--- src/rtl/mono_ro_emulator.sv ---
// Transmit side of the MONOPIX2 Freeze/Read/TokOut/DataOut readout link.
// Hits are buffered in a FIFO and shifted out MSB first, one 27-bit word per Read edge.
module mono_ro_emulator #(
    parameter int DEPTH     = 16,
    parameter int CNT_WIDTH = 5
) (
    input  logic                 CLK,
    input  logic                 RST,
    input  logic                 ENABLE,
    input  logic                 HIT_WRITE,
    input  logic [5:0]           HIT_COL,
    input  logic [8:0]           HIT_ROW,
    input  logic [5:0]           HIT_LE,
    input  logic [5:0]           HIT_TE,
    output logic                 HIT_FULL,
    input  logic                 FREEZE,
    input  logic                 READ,
    output logic                 TOK_OUT,
    output logic                 DATA_OUT,
    output logic                 BUSY,
    output logic [CNT_WIDTH-1:0] HIT_COUNT,
    output logic [7:0]           LOST_CNT
);

    localparam int                   AW      = (DEPTH > 1) ? $clog2(DEPTH) : 1;
    localparam logic [CNT_WIDTH-1:0] DEPTH_C = CNT_WIDTH'(DEPTH);
    localparam logic [4:0]           LAST_BIT = 5'd26;

    typedef enum logic [1:0] {
        ST_IDLE  = 2'd0,
        ST_SHIFT = 2'd1
    } state_t;

    logic [26:0]          mem_r [DEPTH];
    logic [AW-1:0]        wr_ptr_r;
    logic [AW-1:0]        rd_ptr_r;
    logic [CNT_WIDTH-1:0] count_r;
    logic [CNT_WIDTH-1:0] count_s;
    logic [CNT_WIDTH-1:0] frozen_r;
    logic [CNT_WIDTH-1:0] frozen_s;
    logic                 freeze_d_r;
    logic                 read_d_r;
    state_t               state_r;
    state_t               state_s;
    logic [26:0]          shreg_r;
    logic [26:0]          shreg_s;
    logic [4:0]           bit_cnt_r;
    logic [4:0]           bit_cnt_s;
    logic                 busy_r;
    logic                 busy_s;
    logic                 tok_r;
    logic                 tok_s;
    logic                 full_r;
    logic                 full_s;
    logic [7:0]           lost_r;
    logic [7:0]           lost_s;
    logic                 push_s;
    logic                 drop_s;
    logic                 pop_s;
    logic                 read_edge_s;
    logic [26:0]          hit_word_s;

    assign hit_word_s  = {HIT_COL, HIT_ROW, HIT_LE, HIT_TE};
    // Fullness is judged on the registered flag, so a same-cycle pop never rescues a push.
    assign push_s      = HIT_WRITE & ENABLE & ~full_r;
    assign drop_s      = HIT_WRITE & ENABLE & full_r;
    assign read_edge_s = READ & ~read_d_r;

    assign HIT_FULL  = full_r;
    assign TOK_OUT   = tok_r;
    assign DATA_OUT  = shreg_r[26];
    assign BUSY      = busy_r;
    assign HIT_COUNT = count_r;
    assign LOST_CNT  = lost_r;

    // Readout FSM: load the head word on an accepted Read edge, then shift 27 bits.
    always_comb begin
        state_s   = state_r;
        shreg_s   = shreg_r;
        bit_cnt_s = bit_cnt_r;
        busy_s    = busy_r;
        pop_s     = 1'b0;
        case (state_r)
            ST_IDLE: begin
                if (read_edge_s && ENABLE && FREEZE && (frozen_r != '0)) begin
                    pop_s     = 1'b1;
                    shreg_s   = mem_r[rd_ptr_r];
                    bit_cnt_s = 5'd0;
                    busy_s    = 1'b1;
                    state_s   = ST_SHIFT;
                end else begin
                    shreg_s   = 27'd0;
                    bit_cnt_s = 5'd0;
                    busy_s    = 1'b0;
                end
            end
            ST_SHIFT: begin
                if (bit_cnt_r == LAST_BIT) begin
                    shreg_s   = 27'd0;
                    bit_cnt_s = 5'd0;
                    busy_s    = 1'b0;
                    state_s   = ST_IDLE;
                end else begin
                    shreg_s   = {shreg_r[25:0], 1'b0};
                    bit_cnt_s = bit_cnt_r + 5'd1;
                    busy_s    = 1'b1;
                end
            end
            default: begin
                shreg_s   = 27'd0;
                bit_cnt_s = 5'd0;
                busy_s    = 1'b0;
                state_s   = ST_IDLE;
            end
        endcase
    end

    // Occupancy, frozen-set size, token and loss counter next values.
    always_comb begin
        case ({push_s, pop_s})
            2'b10:   count_s = count_r + CNT_WIDTH'(1);
            2'b01:   count_s = count_r - CNT_WIDTH'(1);
            default: count_s = count_r;
        endcase

        if (!FREEZE) begin
            frozen_s = '0;
        end else if (!freeze_d_r) begin
            frozen_s = count_r;
        end else if (pop_s) begin
            frozen_s = frozen_r - CNT_WIDTH'(1);
        end else begin
            frozen_s = frozen_r;
        end

        full_s = (count_s == DEPTH_C);

        if (FREEZE) begin
            tok_s = (frozen_s != '0);
        end else begin
            tok_s = (count_s != '0);
        end

        if (drop_s && (lost_r != 8'd255)) begin
            lost_s = lost_r + 8'd1;
        end else begin
            lost_s = lost_r;
        end
    end

    // Control and status registers with synchronous reset.
    always_ff @(posedge CLK) begin
        if (RST) begin
            wr_ptr_r   <= '0;
            rd_ptr_r   <= '0;
            count_r    <= '0;
            frozen_r   <= '0;
            freeze_d_r <= 1'b0;
            read_d_r   <= 1'b0;
            state_r    <= ST_IDLE;
            shreg_r    <= 27'd0;
            bit_cnt_r  <= 5'd0;
            busy_r     <= 1'b0;
            tok_r      <= 1'b0;
            full_r     <= 1'b0;
            lost_r     <= 8'd0;
        end else begin
            if (push_s) begin
                wr_ptr_r <= wr_ptr_r + AW'(1);
            end else begin
                wr_ptr_r <= wr_ptr_r;
            end
            if (pop_s) begin
                rd_ptr_r <= rd_ptr_r + AW'(1);
            end else begin
                rd_ptr_r <= rd_ptr_r;
            end
            count_r    <= count_s;
            frozen_r   <= frozen_s;
            freeze_d_r <= FREEZE;
            read_d_r   <= READ;
            state_r    <= state_s;
            shreg_r    <= shreg_s;
            bit_cnt_r  <= bit_cnt_s;
            busy_r     <= busy_s;
            tok_r      <= tok_s;
            full_r     <= full_s;
            lost_r     <= lost_s;
        end
    end

    // Hit storage; contents are don't-care until the write pointer covers them.
    always_ff @(posedge CLK) begin
        if (push_s) begin
            mem_r[wr_ptr_r] <= hit_word_s;
        end
    end

endmodule
--- config.mk ---
export PLATFORM = ihp-sg13g2
export DESIGN_NAME = mono_ro_emulator
export DESIGN_NICKNAME = d
export VERILOG_FILES = /design/src/rtl/mono_ro_emulator.sv
export SDC_FILE = /design/constraint.sdc
export NUM_CORES = 1
export LEC_CHECK = 0
export BUFFER_PORTS_ARGS = -buffer_cell sg13g2_buf_4
export CORE_MARGIN = 24
export CORE_UTILIZATION = 56
export CTS_BUF_LIST = sg13g2_buf_4 sg13g2_buf_8
export CTS_CLUSTER_DIAMETER = 150
export DETAILED_ROUTE_END_ITERATION = 10
export PLACE_DENSITY = 0.79
export SETUP_SLACK_MARGIN = 0.5
export SLEW_MARGIN = 20
export SYNTH_ARGS = -nofsm -noshare
export SYNTH_HDL_FRONTEND = slang
export SYNTH_SLANG_ARGS = --single-unit
--- constraint.sdc ---
create_clock -name CLK -period 1.3 [get_ports CLK]
set_clock_uncertainty 0.1 [all_clocks]
set_input_delay 0.26 -clock CLK [delete_from_list [all_inputs] [get_ports CLK]]
set_output_delay 0.26 -clock CLK [all_outputs]
set_load 0.01 [all_outputs]
==> run_results.csv, run 1 <==
group,metric,value,unit
timing,worst_slack,-0.149,ns
cells_and_area,antennaDiodeCount,0,
timing,period_share,1.11,
setup_path,path_class,"flip-flop to flip-flop",
clock_network,clock-sinks,500,
yosys,seq_area_frac_synth,0.582,
setup_path,cp.arrival,1.57,ns
timing,fmax,0.690,GHz
clock_network,path_clk_slew,0.03,ns
global_route,grt_pass1_wl,114000,µm
yosys,yosys_warnings,1,
setup_path,worstSetupStartpointType,"flip-flop",
floorplan,tap-cell-count,0,
power_and_ir_drop,p_sw_frac,0.151,
timing,finalHoldViolCount,0,
yosys,netlist_area,42100,µm²
floorplan,num_io_pins,50,
clock_network,htreeDepth,4,
floorplan,dieArea,104000,µm²
timing,rsz0062_at_grt,"true",
timing,drv_fanout,1,
yosys,synthDistinctLibCells,38,
power_and_ir_drop,ir_drop,11100,µV
setup_path,slowest_delay,0.18,ns
power_and_ir_drop,seq_power_share,0.683,
detailed_routing,ant_nets,0,
yosys,synth_most_common_cell,"dfrbpq_1",
clock_network,clkLatencyLatePin,0.35,ns
yosys,syn_inst,1493,
yosys,yosysTopAreaCellShare,0.582,
floorplan,rows,71,
cells_and_area,post-route-util,0.739,
global_route,grt_overflow,0,
timing,slew_violations,0,
timing,slew-limit-headroom,0.876,
placed_design,dp_hpwl,53200,µm
floorplan,die_y,322,µm
run,maxCapViolCount,0,
setup_path,critPathTopFamily,"buffers and inverters",
detailed_routing,drt_first_pass_iters,4,
floorplan,dieWidth,322,µm
yosys,yosys-top-cells-count,"500 x dfrbpq_1, 433 x mux2_1, 135 x mux4_1",
detailed_routing,vias_per_cell,5.90,
power_and_ir_drop,pwr_density_cell,604,nW/µm²
yosys,syn-mean-instance-area,28.2,µm²
power_and_ir_drop,pwr-share-comb,0.061,
run_status,run_status,"finished with violations",
placed_design,dpl_cell_area,48900,µm²
clock_network,cts_inserted_buffers,80,
global_route,grtUsageTotal,0.0947,
yosys,ys.flop_type,"dfrbpq_1",
cells_and_area,seq_area,24500,µm²
cells_and_area,final_cell_area,54400,µm²
detailed_routing,wl_per_cell,32.8,µm
detailed_routing,drtIter0Drc,621,
floorplan,start_util,0.572,
global_route,antenna_found_initial,0,
global_route,first_global_vias,15100,
setup_path,crit_path_top_delay_cell,"dfrbpq_1",
yosys,ys_ff_latch,500,
placed_design,port_buffers,49,
detailed_routing,drt_wl_total,77200,µm
yosys,synth_area_leader_cell,"dfrbpq_1",
cells_and_area,area_growth,29.2,%
cells_and_area,fill_cells,2593,
placed_design,dp_slack,-0.269,ns
power_and_ir_drop,leakage,1.74,µW
setup_path,required,1.42,ns
cells_and_area,multiInputGateArea,15400,µm²
power_and_ir_drop,p_int,27900,µW
timing,worst_slew_pin_slew,0.311,ns
placed_design,gp_congestion,0.462,
timing,post-route-min-period,1.45,ns
setup_path,crit_path_max_fanout,7,
timing,setup_viol,440,
min_path,hold_class,"primary input to flip-flop",
floorplan,core,73600,µm²
global_route,grt_max_degree,17,
detailed_routing,vias,13900,
cells_and_area,drive_gt1_frac,0.185,
clock_network,clockRootBuffer,"buf_8",
setup_path,path_cells,"buf_1, buf_2, nor2_2, nand3_1, buf_4, buf_1, nor2_2, buf_8, buf_16, mux2_1",
setup_path,worst-path-buf-inv,6,
clock_network,cts_tree,"done",
power_and_ir_drop,power_switching,4970,µW
detailed_routing,drc,0,
run_status,violations,"fanout limit, setup timing",
cells_and_area,nNetsFinal,2390,
power_and_ir_drop,pwr-share-clk,0.256,
clock_network,cts_max_path_buffers,3,
yosys,netlist_top_cells_area,"dfrbpq_1 58%, mux2_1 19%, mux4_1 12%",
setup_path,cp-end-kind,"flip-flop",
[sequential cells by signal, summed over array words and instances (netlist names), named ones only]
signal,flops
HIT_FULL,1
frozen_r,5
TOK_OUT,1
freeze_d_r,1
shreg_r,27
LOST_CNT,8
wr_ptr_r,4
mem_r,432
read_d_r,1
bit_cnt_r,5
BUSY,1
state_r,1
rd_ptr_r,4
HIT_COUNT,5
[worst reg2reg max path, stage delays in order, from the launching register on]
cell and delay (ns):
dfrbpq_1 0.18, buf_1 0.07, buf_2 0.08, nor2_2 0.10, nand3_1 0.09, buf_4 0.11, buf_1 0.09, nor2_2 0.09
buf_8 0.13, buf_16 0.09, mux2_1 0.16
[stage by stage]
stage	hold slack, ns	instances	setup TNS (ns)	total power [µW]
after floorplan	0.183	1992	-4.51	23900
after global placement	0.190	2151	-66.45	24400
after detailed placement	0.196	2151	-70.03	24400
after CTS	0.000509	2297	-11.76	32800
after global routing	0.000787	2357	-63.70	33700
final	0.0392	2357	-24.92	32800
[worst paths after layout]
check                            endpoint               startpoint  cells past startpoint  slack [ns]
hold reg to reg   bit_cnt_r[0]$_SDFF_PP0_  bit_cnt_r[0]$_SDFF_PP0_                      1        0.19
setup / recovery   mem_r[14][6]$_DFFE_PP_      HIT_FULL$_SDFF_PP0_                     10       -0.15
setup reg to reg   mem_r[14][6]$_DFFE_PP_      HIT_FULL$_SDFF_PP0_                     10       -0.15
hold / removal    mem_r[14][14]$_DFFE_PP_               HIT_ROW[2]                      2        0.04
[cell type report]
| class | instances | share of cell area |
|---|---|---|
| Clock buffer | 81 | 0.0351 |
| Clock inverter | 1 | 0.000200 |
| Inverter | 43 | 0.00460 |
| Multi-Input combinational cell | 776 | 0.283 |
| Sequential cell | 500 | 0.451 |
| Tie cell | 500 | 0.0667 |
| Timing Repair Buffer | 456 | 0.160 |
[what timing repair did]
action / CTS / global route
setup buffers: 45 / 43
hold endpoints to repair: 36 / 21
endpoints found under the setup margin: 515 / 515
pin swaps: 39 / 39
gates cloned: 0 / 0
hold buffers: 19 / 17
resized for setup: 165 / 89
[routing by layer]
| metal | vias to the layer above | track usage | wire [µm] |
|---|---|---|---|
| Metal3 | 155 | 0.151 | 33200 |
| Metal4 | 2 | 0.000695 | 1080 |
| Metal2 | 6562 | 0.236 | 43000 |
| Metal1 | 7194 | - | - |
| Metal5 | - | 0 | 7 |
[cell usage in the layout (no fill, tap or decap), types with 32 or more instances in the layout]
| master | netlist | layout |
|---|---|---|
| dfrbpq_1 | 500 | 479 |
| inv_1 | 41 | 38 |
| mux2_1 | 433 | 433 |
| tiehi | 1 | 500 |
| buf_4 | 25 | 51 |
| buf_8 | 42 | 198 |
| buf_1 | 84 | 149 |
| dlygate4sd3_1 | 0 | 36 |
| buf_16 | 1 | 71 |
| buf_2 | 21 | 32 |
| mux4_1 | 135 | 135 |
[cells by family (layout without fill, tap and decap cells)]
kind of cell,Yosys count,in the layout,synth area share
AOI/OAI and AO/OA,50,50,0.0123
xor gates and xnor gates,23,23,0.00793
buffers and inverters,216,581,0.0579
DFF,500,500,0.582
muxes,568,568,0.309
other,1,500,0.000172
and+or+nand+nor,135,135,0.0310
[power by group through the flow]
stage / combinational, µW / sequential, µW / clock (µW)
CTS: 1890 / 22400 / 8460
global route: 2170 / 22500 / 9030
finish: 2000 / 22400 / 8410
floorplan: 1480 / 22500 / 0
global placement: 1780 / 22600 / 0
detailed placement: 1810 / 22600 / 0
Note: power is estimated with default switching activity, not from simulation.
==> run 2, diff against run 1 <==
--- a/config.mk
+++ b/config.mk
@@ -11,8 +11,10 @@
 export CTS_BUF_LIST = sg13g2_buf_4 sg13g2_buf_8
 export CTS_CLUSTER_DIAMETER = 150
 export DETAILED_ROUTE_END_ITERATION = 10
-export PLACE_DENSITY = 0.79
+export MAX_ROUTING_LAYER = Metal4
+export PLACE_DENSITY = 0.88
 export SETUP_SLACK_MARGIN = 0.5
+export SKIP_LAST_GASP = 1
 export SLEW_MARGIN = 20
 export SYNTH_ARGS = -nofsm -noshare
 export SYNTH_HDL_FRONTEND = slang
==> run 2 against run 1 <==
  * Sequential share of layout area up 0.078 points
  * The run still ends with fanout limit, setup timing unresolved
  * Largest power group unchanged
  * Wire length is 22% higher
  * Via count increased by 13%
  * Critical endpoint is now TOK_OUT$_SDFF_PP0_
==> run_results.csv, run 2 (synthesis gave the netlist of run 1 again) <==
group,metric,value,unit
run_status,run_status,"finished with violations",
run_status,violations,"fanout limit, setup timing",
setup_path,crit_path_top_delay_cell,"nand3b_1",
timing,worst_slew_pin_slew,0.266,ns
floorplan,dieArea,104000,µm²
power_and_ir_drop,ir_drop,6670,µV
cells_and_area,nNetsFinal,2380,
detailed_routing,drt_wl_total,93900,µm
setup_path,slowest_delay,0.19,ns
placed_design,port_buffers,49,
setup_path,cp.arrival,1.72,ns
setup_path,worst-path-buf-inv,3,
floorplan,start_util,0.572,
cells_and_area,multiInputGateArea,15400,µm²
timing,drv_fanout,1,
global_route,antenna_found_initial,0,
clock_network,clock-sinks,500,
global_route,grt_max_degree,17,
timing,slew_violations,0,
global_route,first_global_vias,15600,
setup_path,rrSetupSlack,-0.30,ns
floorplan,core,73600,µm²
timing,finalHoldViolCount,0,
setup_path,worstSetupStartpointType,"flip-flop",
floorplan,die_y,322,µm
timing,setup_viol,474,
detailed_routing,drtIter0Drc,1170,
placed_design,post-place-cells,2139,
clock_network,cts_inserted_buffers,80,
placed_design,dp_hpwl,54900,µm
setup_path,path_cells,"nand3b_1, buf_2, buf_8, nor3_2, buf_1, nand4_1, mux2_1, a21oi_2, a21oi_1",
min_path,worstHoldPathCells,2,
run,maxCapViolCount,0,
setup_path,reg2regPathDepth,9,
placed_design,dp_slack,-0.574,ns
cells_and_area,seq_area,24500,µm²
timing,fmax,0.623,GHz
floorplan,tap-cell-count,0,
setup_path,cp_num_cells,9,
global_route,grt_overflow,0,
min_path,worstHoldStart,"HIT_COL[2]",
clock_network,clockRootBuffer,"buf_8",
cells_and_area,largest-register,"mem_r",
detailed_routing,vias_per_cell,6.68,
min_path,hold_class,"primary input to flip-flop",
cells_and_area,drive_gt1_frac,0.190,
detailed_routing,drc,0,
setup_path,cp-end-kind,"flip-flop",
placed_design,gp_congestion,0.570,
setup_path,r2r-start,"HIT_FULL$_SDFF_PP0_",
global_route,grt_pass1_wl,126000,µm
cells_and_area,area_growth,29.0,%
floorplan,rows,71,
cells_and_area,final_cell_mix,"500 x tiehi, 475 x dfrbpq_1, 433 x mux2_1, 196 x buf_8, 150 x buf_1",
setup_path,critPathTopFamily,"simple AND/OR/NAND/NOR gates",
detailed_routing,wl_per_cell,40.0,µm
detailed_routing,vias,15700,
timing,post-route-min-period,1.60,ns
clock_network,htreeDepth,4,
timing,period_share,1.23,
setup_path,required,1.41,ns
setup_path,worstReg2RegEnd,"TOK_OUT$_SDFF_PP0_",
clock_network,clkLatencyLatePin,0.36,ns
power_and_ir_drop,pwr_density_cell,615,nW/µm²
cells_and_area,antennaDiodeCount,0,
cells_and_area,largest_reg_flops,432,
floorplan,dieWidth,322,µm
setup_path,crit_path_max_fanout,4,
timing,worst_slack,-0.304,ns
clock_network,cts_tree,"done",
cells_and_area,finalNonFillerCells,2347,
timing,rsz0062_at_grt,"true",
clock_network,path_clk_slew,0.03,ns
clock_network,cts_max_path_buffers,3,
setup_path,path_class,"flip-flop to flip-flop",
global_route,grtUsageTotal,0.144,
min_path,min_to,"mem_r[3][23]$_DFFE_PP_",
cells_and_area,final_common_cell,"tiehi",
power_and_ir_drop,leakage,1.78,µW
timing,slew-limit-headroom,0.894,
cells_and_area,fill_cells,2434,
detailed_routing,ant_nets,0,
floorplan,num_io_pins,50,
detailed_routing,drt_first_pass_iters,5,
run 2: per-layer routing:
metal / up-vias / global-route usage / routed length (µm)
Metal1: 7186 / - / -
Metal5: - / - / 0
Metal2: 7828 / 0.277 / 52900
Metal3: 665 / 0.150 / 35800
Metal4: 0 / 0.00335 / 5160
run 2: layout make-up:
type                            count  area share
Sequential cell                   500       0.452
Tie cell                          500      0.0668
Multi-Input combinational cell    776       0.283
Timing Repair Buffer              446       0.158
Clock buffer                       81      0.0352
Clock inverter                      1    0.000200
Inverter                           43     0.00475
run 2: worst register-to-register path: cells and delay by family (launching register included):
kind | cells | stage delay [ns]
AO/OA/AOI/OAI | 2 | 0.16
buffers and inverters | 3 | 0.36
flip-flops | 1 | 0.18
multiplexers | 1 | 0.17
AND/OR/NAND/NOR | 3 | 0.49
run 2: where the power goes:
part	internal (µW)	switching [µW]
Combinational	1210	1020
Sequential	22100	444
Clock	4600	4070
run 2: worst max path at each step:
stage / startpoint / to / slack [ns]
global route: HIT_FULL$_SDFF_PP0_ / TOK_OUT$_SDFF_PP0_ / -0.34
global placement: ENABLE / HIT_FULL$_SDFF_PP0_ / -0.23
finish: HIT_FULL$_SDFF_PP0_ / TOK_OUT$_SDFF_PP0_ / -0.30
floorplan: ENABLE / mem_r[5][10]$_DFFE_PP_ / -0.03
CTS: HIT_FULL$_SDFF_PP0_ / mem_r[9][12]$_DFFE_PP_ / -0.18
detailed placement: ENABLE / mem_r[4][18]$_DFFE_PP_ / -0.57
run 2: metrics by stage:
stage / hold slack (ns) / setup TNS (ns) / utilization / cell area [µm²] / total power [µW]
floorplan: 0.183 / -4.51 / - / 47100 / 23900
global placement: 0.185 / -71.51 / 0.664 / 48800 / 24400
detailed placement: 0.193 / -87.31 / 0.664 / 48800 / 24500
CTS: 0.0000213 / -32.12 / 0.718 / 52800 / 32800
global route: -0.00309 / -80.27 / 0.738 / 54300 / 34100
finish: 0.0336 / -52.11 / 0.738 / 54300 / 33400
run 2: timing repair:
| action | in CTS | in global routing |
|---|---|---|
| setup endpoints to repair | 515 | 515 |
| resized for setup | 155 | 108 |
| pin swaps | 34 | 34 |
| setup buffers | 62 | 44 |
| endpoints found under the hold margin | 12 | 12 |
| hold buffers | 11 | 9 |
==> run 3, diff against run 2 <==
--- a/config.mk
+++ b/config.mk
@@ -6,6 +6,7 @@
 export NUM_CORES = 1
 export LEC_CHECK = 0
 export BUFFER_PORTS_ARGS = -buffer_cell sg13g2_buf_4
+export CORE_ASPECT_RATIO = 1.4
 export CORE_MARGIN = 24
 export CORE_UTILIZATION = 56
 export CTS_BUF_LIST = sg13g2_buf_4 sg13g2_buf_8
==> run 3 against run 2 <==
  * The flow still finishes with violations (fanout limit, setup timing)
  * Register-to-register slack better by 0.11 ns
  * Highest routed layer unchanged
  * Largest cell class unchanged
  * Count of clock-buffer cells in the layout unchanged
  * Global-route usage up 1.3 points
  * Clock power up 2%
  * Sequential power about the same
  * Wire length up 11%
  * Combinational power up 2%
  * Worst hold slack better by 0.0031 ns
  * Core utilization down 0.16 points
  * Final cell count up 0.43%
  * Fmax up 7.6%
  * Sequential cell count unchanged
==> run_results.csv, run 3 (synthesis gave the netlist of run 1 again) <==
group,metric,value,unit
placed_design,gp_congestion,0.566,
power_and_ir_drop,pwr-share-comb,0.068,
min_path,worstHoldStart,"HIT_ROW[5]",
detailed_routing,wl_per_cell,44.3,µm
global_route,busiest_layer,"Metal2",
detailed_routing,drt_wl_total,104000,µm
timing,period_share,1.15,
cells_and_area,largest-register,"mem_r",
cells_and_area,drive_gt1_frac,0.189,
setup_path,rrSetupSlack,-0.19,ns
global_route,grt_overflow,0,
floorplan,core,74300,µm²
placed_design,dpl_cell_area,48900,µm²
power_and_ir_drop,pwr-share-clk,0.262,
setup_path,cp-end-kind,"flip-flop",
setup_path,reg2regPathDepth,8,
detailed_routing,ant_nets,0,
setup_path,worstReg2RegEnd,"shreg_r[3]$_SDFF_PP0_",
detailed_routing,dr_wl_metal3,37600,µm
cells_and_area,final_cell_mix,"500 x tiehi, 475 x dfrbpq_1, 433 x mux2_1, 203 x buf_8, 149 x buf_1",
timing,slew-limit-headroom,0.894,
floorplan,dieWidth,280,µm
setup_path,cp.arrival,1.62,ns
clock_network,clockRootBuffer,"buf_8",
placed_design,port_buffers,49,
power_and_ir_drop,pwr_density_cell,614,nW/µm²
min_path,min_to,"mem_r[7][17]$_DFFE_PP_",
clock_network,cts_max_path_buffers,3,
cells_and_area,nNetsFinal,2390,
floorplan,start_util,0.566,
clock_network,cts_tree,"done",
clock_network,path_clk_slew,0.04,ns
power_and_ir_drop,leakage,1.83,µW
cells_and_area,final_common_cell,"tiehi",
setup_path,crit_path_max_fanout,8,
cells_and_area,final_cell_area,54800,µm²
floorplan,dieArea,104000,µm²
global_route,grtUsagemetal2,0.316,
detailed_routing,drtIter0Drc,1470,
global_route,first_global_vias,15900,
timing,rsz0062_at_grt,"true",
detailed_routing,vias_per_cell,7.05,
setup_path,path_class,"flip-flop to flip-flop",
timing,setup_viol,398,
timing,worst_slew_pin_slew,0.266,ns
placed_design,dp_slack,-0.218,ns
detailed_routing,metal4_length,9020,µm
timing,slew_violations,0,
cells_and_area,area_growth,30.1,%
global_route,grt_max_degree,17,
power_and_ir_drop,p_int,27900,µW
global_route,grt_pass1_wl,135000,µm
timing,fmax,0.670,GHz
timing,worst_slack,-0.192,ns
floorplan,die_y,372,µm
detailed_routing,metal2Wirelength,57800,µm
timing,finalHoldViolCount,0,
cells_and_area,fill_cells,2370,
global_route,use_metal3,0.150,
setup_path,required,1.43,ns
timing,drv_fanout,1,
run,maxCapViolCount,0,
timing,whs,0.0367,ns
cells_and_area,finalNonFillerCells,2357,
detailed_routing,drc,0,
global_route,antenna_found_initial,0,
clock_network,cts_inserted_buffers,80,
min_path,worstHoldPathCells,2,
cells_and_area,post-route-util,0.737,
min_path,hold_class,"primary input to flip-flop",
floorplan,tap-cell-count,0,
power_and_ir_drop,power_switching,5710,µW
cells_and_area,largest_reg_flops,432,
power_and_ir_drop,p_sw_frac,0.170,
clock_network,clkLatencyLatePin,0.36,ns
cells_and_area,antennaDiodeCount,0,
floorplan,rows,85,
clock_network,clock-sinks,500,
placed_design,post-place-cells,2138,
power_and_ir_drop,seq_power_share,0.670,
global_route,grtUsageTotal,0.157,
placed_design,dp_hpwl,55600,µm
setup_path,worstSetupStartpointType,"flip-flop",
run_status,violations,"fanout limit, setup timing",
global_route,grt_util_metal4,0.00762,
clock_network,htreeDepth,4,
power_and_ir_drop,ir_drop,8710,µV
detailed_routing,drt_first_pass_iters,5,
floorplan,num_io_pins,50,
detailed_routing,vias,16600,
run_status,run_status,"finished with violations",
timing,post-route-min-period,1.49,ns
-- run 3: cell count changes in the layout (fill, tap and decap cells not counted), moves of 2 or more --
cell and change:
buf_2 -16, buf_8 +7, buf_16 +4, dlygate4sd3_1 +16
inv_2 +2
-- run 3: power by group through the flow --
stage	Clock (µW)	Sequential, µW	Combinational (µW)
floorplan	0	22500	1480
CTS	8380	22400	1970
global placement	0	22600	1770
global route	9200	22600	2400
detailed placement	0	22600	1830
finish	8810	22500	2280
-- run 3: final cells by class --
| type | count | area, µm² | share of cell area |
|---|---|---|---|
| clock buffers | 81 | 1910 | 0.0349 |
| tie cells | 500 | 3630 | 0.0663 |
| flip-flops and latches | 500 | 24500 | 0.448 |
| repair buffers | 456 | 9040 | 0.165 |
| multi-input cells | 776 | 15400 | 0.281 |
| clock inverters | 1 | 10.9 | 0.000199 |
| inverters | 43 | 243 | 0.00444 |
-- run 3: layer usage --
| metal | vias up | part of all wire |
|---|---|---|
| Metal5 | - | 0 |
| Metal4 | 0 | 0.086 |
| Metal3 | 994 | 0.36 |
| Metal2 | 8397 | 0.55 |
| Metal1 | 7220 | - |
-- run 3: worst max path at each step --
stage	start	endpoint	slack, ns
2_1_floorplan	ENABLE	mem_r[5][10]$_DFFE_PP_	-0.03
3_5_place_dp	ENABLE	mem_r[13][4]$_DFFE_PP_	-0.22
4_1_cts	flip-flop	shreg_r[11]$_SDFF_PP0_	-0.09
3_3_place_gp	ENABLE	mem_r[6][6]$_DFFE_PP_	-0.21
5_1_grt	flip-flop	shreg_r[3]$_SDFF_PP0_	-0.25
6_report	flip-flop	shreg_r[3]$_SDFF_PP0_	-0.19
-- run 3: metrics by stage --
stage                     TNS, ns  power (µW)
after CTS                   -3.01       32800
final                      -31.33       33600
after global placement     -49.81       24300
after global routing       -45.91       34200
after floorplan             -4.51       23900
after detailed placement   -58.47       24500
-- run 3: repair_timing --
item,in CTS,in global routing
hold buffers,20,16
resized for setup,178,64
hold endpoints to repair,36,24
setup buffers,59,42
endpoints found under the setup margin,515,515
pin swaps,54,31
-- run 3: worst max-delay path, stage by stage (launching register included) --
cell      delay, ns
dfrbpq_2       0.20
buf_16         0.09
buf_8          0.09
buf_16         0.09
buf_8          0.08
mux4_1         0.24
mux4_1         0.25
a22oi_1        0.14
inv_1          0.07
